<file path="config.mk">
export PLATFORM = ihp-sg13g2
export DESIGN_NAME = ad_spi_sampler
export DESIGN_NICKNAME = d
export VERILOG_FILES = /design/src/rtl/ad_spi_sampler.sv
export SDC_FILE = /design/constraint.sdc
export NUM_CORES = 1
export LEC_CHECK = 0
export BUFFER_PORTS_ARGS = -buffer_cell sg13g2_buf_2
export CAP_MARGIN = 20
export CORE_ASPECT_RATIO = 0.7
export CORE_UTILIZATION = 35
export DETAILED_ROUTE_END_ITERATION = 16
export PLACE_DENSITY = 0.61
export SLEW_MARGIN = 20
export SYNTH_ARGS = -nofsm -noshare
export SYNTH_HDL_FRONTEND = slang
export SYNTH_SLANG_ARGS = --single-unit
</file>
<file path="constraint.sdc">
create_clock -name clk -period 3.05 [get_ports clk]
set_clock_uncertainty 0.2 [all_clocks]
set_input_delay 0 -clock clk [delete_from_list [all_inputs] [get_ports clk]]
set_output_delay 0 -clock clk [all_outputs]
set_load 0.05 [all_outputs]
</file>
<file path="src/rtl/ad_spi_sampler.sv">
// Autonomous 3-wire SPI ADC sampler with an Avalon-MM register file (DATA/STATUS/CONTROL).
// Optional build macro AD_SPI_SAMPLER_AVG_EN publishes the truncated mean of every 4 results.
module ad_spi_sampler #(
    parameter int CLK_DIV       = 4,
    parameter int SAMPLE_PERIOD = 5000
) (
    input  logic        clk,
    input  logic        reset_n,
    input  logic [1:0]  address,
    input  logic        read,
    input  logic        write,
    input  logic [15:0] writedata,
    output logic [15:0] readdata,
    output logic        ad_cs_n,
    output logic        ad_sclk,
    input  logic        ad_sdo
);

    localparam logic [2:0] ST_IDLE  = 3'd0;
    localparam logic [2:0] ST_SETUP = 3'd1;
    localparam logic [2:0] ST_SHIFT = 3'd2;
    localparam logic [2:0] ST_DONE  = 3'd3;
    localparam logic [2:0] ST_QUIET = 3'd4;

    localparam int DIV_W = $clog2(2 * CLK_DIV);
    localparam int PER_W = $clog2(SAMPLE_PERIOD);
    localparam logic [DIV_W-1:0] HALF_LAST  = DIV_W'(CLK_DIV - 1);
    localparam logic [DIV_W-1:0] QUIET_LAST = DIV_W'(2 * CLK_DIV - 1);
    localparam logic [PER_W-1:0] PER_LAST   = PER_W'(SAMPLE_PERIOD - 1);

    logic [2:0]       r_state;
    logic [DIV_W-1:0] r_div_cnt;
    logic [4:0]       r_half_cnt;
    logic [15:0]      r_shift;
    logic             r_sdo_meta;
    logic             r_sdo_sync;
    logic [PER_W-1:0] r_period_cnt;
    logic             r_en;
    logic             r_new;
    logic             r_ovr;
    logic [11:0]      r_data;

    logic        w_ctrl_wr;
    logic        w_status_wr;
    logic        w_data_rd;
    logic        w_period_tick;
    logic        w_trigger;
    logic        w_done;
    logic        w_busy;
    logic [11:0] w_result;
    logic        w_publish;
    logic [11:0] w_pub_data;
    logic        w_unused;

    assign w_ctrl_wr     = write && (address == 2'd2);
    assign w_status_wr   = write && (address == 2'd1);
    assign w_data_rd     = read && (address == 2'd0);
    assign w_period_tick = r_en && (r_period_cnt == '0);
    // Triggers outside IDLE are simply lost; no flag records them.
    assign w_trigger     = (r_state == ST_IDLE) && ((w_ctrl_wr && writedata[1]) || w_period_tick);
    assign w_done        = (r_state == ST_DONE);
    assign w_busy        = (r_state != ST_IDLE);
    assign w_result      = r_shift[11:0];

`ifdef AD_SPI_SAMPLER_AVG_EN
    logic [13:0] r_acc;
    logic [1:0]  r_acc_cnt;
    logic [13:0] w_acc_sum;

    assign w_acc_sum  = r_acc + {2'b00, w_result};
    assign w_publish  = w_done && (r_acc_cnt == 2'd3);
    assign w_pub_data = w_acc_sum[13:2];
    assign w_unused   = &{1'b0, writedata[15:2], r_shift[15:12], w_acc_sum[1:0]};

    always_ff @(posedge clk or negedge reset_n) begin
        if (!reset_n) begin
            r_acc     <= '0;
            r_acc_cnt <= '0;
        end else if (w_ctrl_wr) begin
            r_acc     <= '0;
            r_acc_cnt <= '0;
        end else if (w_done) begin
            r_acc     <= (r_acc_cnt == 2'd3) ? 14'd0 : w_acc_sum;
            r_acc_cnt <= r_acc_cnt + 2'd1;
        end
    end
`else
    assign w_publish  = w_done;
    assign w_pub_data = w_result;
    assign w_unused   = &{1'b0, writedata[15:2], r_shift[15:12]};
`endif

    always_ff @(posedge clk or negedge reset_n) begin
        if (!reset_n) begin
            r_sdo_meta <= 1'b0;
            r_sdo_sync <= 1'b0;
        end else begin
            r_sdo_meta <= ad_sdo;
            r_sdo_sync <= r_sdo_meta;
        end
    end

    always_ff @(posedge clk or negedge reset_n) begin
        if (!reset_n) begin
            r_period_cnt <= PER_LAST;
        end else if (!r_en || (r_period_cnt == '0)) begin
            r_period_cnt <= PER_LAST;
        end else begin
            r_period_cnt <= r_period_cnt - PER_W'(1);
        end
    end

    always_ff @(posedge clk or negedge reset_n) begin
        if (!reset_n) begin
            r_state    <= ST_IDLE;
            ad_cs_n    <= 1'b1;
            ad_sclk    <= 1'b1;
            r_div_cnt  <= '0;
            r_half_cnt <= '0;
            r_shift    <= '0;
        end else begin
            case (r_state)
                ST_IDLE: begin
                    if (w_trigger) begin
                        r_state   <= ST_SETUP;
                        ad_cs_n   <= 1'b0;
                        r_div_cnt <= '0;
                    end
                end
                ST_SETUP: begin
                    if (r_div_cnt == HALF_LAST) begin
                        r_state    <= ST_SHIFT;
                        ad_sclk    <= 1'b0;
                        r_div_cnt  <= '0;
                        r_half_cnt <= '0;
                    end else begin
                        r_div_cnt <= r_div_cnt + DIV_W'(1);
                    end
                end
                ST_SHIFT: begin
                    // 32 half-periods; the last high half completes before CS_n is released.
                    if (r_div_cnt == HALF_LAST) begin
                        r_div_cnt  <= '0;
                        r_half_cnt <= r_half_cnt + 5'd1;
                        if (r_half_cnt == 5'd31) begin
                            r_state <= ST_DONE;
                            ad_cs_n <= 1'b1;
                        end else begin
                            ad_sclk <= ~ad_sclk;
                            if (!ad_sclk) begin
                                r_shift <= {r_shift[14:0], r_sdo_sync};
                            end
                        end
                    end else begin
                        r_div_cnt <= r_div_cnt + DIV_W'(1);
                    end
                end
                ST_DONE: begin
                    r_state   <= ST_QUIET;
                    r_div_cnt <= '0;
                end
                ST_QUIET: begin
                    if (r_div_cnt == QUIET_LAST) begin
                        r_state <= ST_IDLE;
                    end else begin
                        r_div_cnt <= r_div_cnt + DIV_W'(1);
                    end
                end
                default: begin
                    r_state <= ST_IDLE;
                    ad_cs_n <= 1'b1;
                    ad_sclk <= 1'b1;
                end
            endcase
        end
    end

    // A DATA read coinciding with a publish leaves NEW set and does not count as overrun.
    always_ff @(posedge clk or negedge reset_n) begin
        if (!reset_n) begin
            r_data <= '0;
            r_new  <= 1'b0;
            r_ovr  <= 1'b0;
            r_en   <= 1'b0;
        end else begin
            if (w_publish) begin
                r_data <= w_pub_data;
            end
            if (w_publish) begin
                r_new <= 1'b1;
            end else if (w_data_rd) begin
                r_new <= 1'b0;
            end
            if (w_publish && r_new && !w_data_rd) begin
                r_ovr <= 1'b1;
            end else if (w_status_wr && writedata[1]) begin
                r_ovr <= 1'b0;
            end
            if (w_ctrl_wr) begin
                r_en <= writedata[0];
            end
        end
    end

    always_ff @(posedge clk or negedge reset_n) begin
        if (!reset_n) begin
            readdata <= '0;
        end else if (read) begin
            case (address)
                2'd0:    readdata <= {4'b0000, r_data};
                2'd1:    readdata <= {13'd0, w_busy, r_ovr, r_new};
                2'd2:    readdata <= {15'd0, r_en};
                default: readdata <= '0;
            endcase
        end
    end

endmodule

</file>
==> results.rst <==
.. list-table::
   :header-rows: 1

   * - Metric
     - Value
   * - Status
     - complete, but fails checks
   * - Failing checks
     - max-fanout violations
   * - Crit path max fanout
     - 8
   * - Number of instances in the placed design
     - 314
   * - Area share of and/or/nand/nor cells after synthesis
     - 15.1%
   * - Upper clock frequency limit
     - 0.553 GHz
   * - Switching part of the total power
     - 15.3%
   * - Most frequent cells in the layout
     - sg13g2_dfrbpq_1, sg13g2_inv_1, sg13g2_mux2_1, sg13g2_buf_2, sg13g2_buf_1
   * - Crit path DAT
     - 1770 ps
   * - Avg Vias per Cell
     - 5.91
   * - Max-cap viol count
     - 0
   * - Number of standard cells in the final layout excluding fillers
     - 358
   * - Global Route Usage Sum
     - 4.53%
   * - Fin crit share
     - 59.2%
   * - R2r endpoint
     - r_period_cnt[1]$_DFF_PN1_
   * - Multiplexer fraction of the synthesized cell area
     - 8.63%
   * - Number of max-fanout violations in the final report
     - 1
   * - Cell area after synthesis
     - 5460 um^2
   * - Yosys top cell by area
     - sg13g2_dfrbpq_1
   * - Final critical delay including setup and external delays
     - 1810 ps
   * - Maximum vdd ir drop
     - 2520 uV
   * - Die Y
     - 140 um
   * - Residual antenna-violating net count after detailed routing
     - 0
   * - Setup repair after global routing missed its margin
     - false
   * - Proportion of power drawn by flip-flops and latches
     - 50.7%
   * - Metal4 wire len
     - 39 um
   * - Net switching power
     - 0.000366 W
   * - # rows
     - 27
   * - Worst-path clk slew
     - 30 ps
   * - Root Buffer Master
     - sg13g2_buf_8
   * - Number of unique standard cell types used by synthesis
     - 27
   * - Reg2Reg Launch Point
     - r_period_cnt[0]$_DFF_PN1_
   * - CTS tree
     - done
   * - Leading cell type in the layout, fill and taps excluded
     - sg13g2_dfrbpq_1
   * - Total die area
     - 25700 um^2
   * - Power per Cell Area
     - 353 nW/um^2
   * - Worst hold slack after final layout
     - 45.0 ps
   * - Syn Area/Cell
     - 19.4 um^2
   * - Antenna diodes
     - 0
   * - Metal2 wire length
     - 4.14 mm
   * - Routability congestion estimate from global placement
     - 0.457
   * - Largest net degree at the start of global routing
     - 17
   * - Number of antenna violations at the first check in global routing
     - 0
   * - Element type at the critical path start
     - register
   * - Max-Slew Margin vs Limit
     - 84.8%
   * - Number of buffers on the longest clock path
     - 2
   * - Initial core utilization
     - 36.0%
   * - DR pass1 iterations
     - 4
   * - Metal3 routed WL
     - 3.88 mm
   * - Level count of the clock H-tree
     - 4
   * - Slew at the pin closest to its max-slew limit
     - 380 ps
   * - Count of final hold-check violations
     - 0
   * - Synth Register Bits
     - 67
   * - Tapcell Cnt
     - 0
   * - Total number of nets in the final design
     - 370
   * - Via count
     - 2115
   * - Fraction of layout cells with a size suffix above 1
     - 11.2%
   * - Number of buffers created by CTS
     - 17
   * - Largest family of logic cells by synthesized area
     - simple AND/OR/NAND/NOR gates
   * - Kind of capture point of the worst setup path
     - register
   * - Seq/Total Area, Yosys
     - 60.1%
   * - Leakage power total
     - 575 nW
   * - Part of the power in the clock network
     - 46.5%
   * - Worst skew pair latency
     - 290 ps
   * - Max Transition Viols Final
     - 0
   * - Type of the setup path with the least slack
     - reg2reg
   * - Wire length of the first global-routing pass
     - 13.4 mm
   * - Post-cts sizing count
     - 0
   * - Post-CTS setup-driven buffer insertion count
     - 0
   * - Register-to-Register Setup Slack
     - 1240 ps
   * - Required @ worst endpoint
     - 3010 ps
   * - Internal portion of total power
     - 0.00203 W
   * - Most area-consuming cells after synthesis
     - sg13g2_dfrbpq_1, sg13g2_mux2_1, sg13g2_a21oi_1, sg13g2_a22oi_1, sg13g2_o21ai_1
   * - Total negative slack
     - 0 ps
   * - Aggregate global routing overflow
     - 0
   * - Post-synthesis compound-gate area fraction
     - 9.25%
   * - Number of sinks handled by clock tree synthesis
     - 67
   * - Total of fill cells in the finished design
     - 874
   * - Class of the tightest hold or removal check
     - in2async
   * - Setup violation total in the final timing report
     - 0
   * - Number of instances in the synthesized netlist
     - 282
   * - Horizontal die dimension
     - 184 um
   * - DR WL/cell
     - 22.5 um
   * - Routed Wire Length
     - 8.07 mm
   * - Core Area
     - 15200 um^2
   * - Worst reg-to-reg path cell count
     - 6
   * - Share of Yosys cell area claimed by the top area cell type
     - 60.1%
   * - Number of synthesis warnings
     - 1
   * - Total of buffers placed on input and output ports
     - 22
   * - Number of top-level pins
     - 41
   * - Utilization after layout
     - 44.6%
   * - Xor and xnor area share after synthesis
     - 2.92%
   * - Synth-to-layout area growth
     - 24.0%
   * - Logic gate share of total power
     - 2.9%
   * - Number of DRC markers after the initial detailed-route iteration
     - 90
   * - Number of global-route vias before repair
     - 2293
   * - Half-perimeter wire length after detailed placement
     - 5.70 mm
   * - # DRC
     - 0
timing repair:
action,4_1_cts,5_1_grt
hold buffers,14,0
setup endpoints to repair,0,0
endpoints found under the hold margin,31,0
power groups by stage:
stage | clock network [W] | logic [W] | registers [W]
floorplan | 0 | 0.0000314 | 0.00122
finish | 0.00111 | 0.0000687 | 0.00121
global route | 0.00117 | 0.0000754 | 0.00121
CTS | 0.00113 | 0.0000693 | 0.00121
global placement | 0 | 0.0000562 | 0.00122
detailed placement | 0 | 0.0000568 | 0.00122
cell usage after synthesis:
library cell and count:
sg13g2_nand3b_1 5, sg13g2_and4_1 1, sg13g2_tielo 1, sg13g2_nand4_1 3
sg13g2_inv_1 17, sg13g2_dfrbpq_1 67, sg13g2_nor2b_1 9, sg13g2_nand3_1 9
sg13g2_buf_4 1, sg13g2_o21ai_1 17, sg13g2_xnor2_1 8, sg13g2_a22oi_1 15
sg13g2_or2_1 4, sg13g2_nand2b_1 10, sg13g2_and3_1 2, sg13g2_and2_1 7
sg13g2_nand2_1 19, sg13g2_nor4_1 1, sg13g2_buf_1 13, sg13g2_mux2_1 26
sg13g2_a21oi_1 18, sg13g2_nor4_2 1, sg13g2_buf_2 1, sg13g2_a21o_1 2
sg13g2_nor2_1 18, sg13g2_nor3_1 4, sg13g2_xor2_1 3
per-stage QoR:
stage	setup WS, ps	total power, W	area [um^2]
2_1_floorplan	1590	0.00126	5490
4_1_cts	1230	0.00242	6780
6_report	1240	0.00239	6780
5_1_grt	1080	0.00246	6780
3_3_place_gp	1280	0.00128	5730
3_5_place_dp	1240	0.00128	5730
flip-flops by register name, indices dropped and copies added (netlist names):
| register | count |
|---|---|
| r_en | 1 |
| ad_cs_n | 1 |
| r_half_cnt | 5 |
| readdata | 12 |
| r_shift | 12 |
| r_state | 3 |
| r_div_cnt | 3 |
| r_sdo_sync | 1 |
| ad_sclk | 1 |
| r_sdo_meta | 1 |
| r_data | 12 |
| r_ovr | 1 |
| r_new | 1 |
| r_period_cnt | 13 |
area by class of cell:
class                   instances  area (um^2)  share of cell area [%]
flip-flops and latches         67         3280                    48.4
clock buffers                  17          749                    11.1
clock inverters                13         70.8                    1.04
tie cells                       4         29.0                   0.428
repair buffers                 58          588                    8.67
multi-input cells             182         1960                    29.0
inverters                      17         92.5                    1.37
logic make-up after synthesis:
logic type,count (synthesis)
AOI/OAI and AO/OA,52
buffers and inverters,32
xor gates and xnor gates,11
DFF,67
other,1
and+or+nand+nor,93
muxes,26
per-layer routing:
layer	vias up	track usage (%)	part of all wire [%]
Metal1	1157	-	-
Metal2	943	10.2	51
Metal3	15	8.12	48
Metal4	0	0	0.48
Metal5	-	0	0
critical path, stage by stage (launching register included):
cell and delay, ps:
sg13g2_dfrbpq_1 210, sg13g2_nand3_1 200, sg13g2_nor4_2 370, sg13g2_nand3b_1 240, sg13g2_o21ai_1 200, sg13g2_buf_1 200
sg13g2_nor2_1 70
how the worst max path moves through the flow:
stage,startpoint,to,slack [ps]
6_report,r_period_cnt[0]$_DFF_PN1_,r_period_cnt[1]$_DFF_PN1_,1240
5_1_grt,r_period_cnt[0]$_DFF_PN1_,r_period_cnt[1]$_DFF_PN1_,1080
4_1_cts,r_period_cnt[0]$_DFF_PN1_,r_period_cnt[1]$_DFF_PN1_,1230
3_5_place_dp,r_period_cnt[0]$_DFF_PN1_,r_period_cnt[1]$_DFF_PN1_,1240
3_3_place_gp,r_period_cnt[0]$_DFF_PN1_,r_period_cnt[6]$_DFF_PN0_,1280
2_1_floorplan,r_period_cnt[0]$_DFF_PN1_,r_period_cnt[7]$_DFF_PN1_,1590
Power figures use the tool's default switching activity.
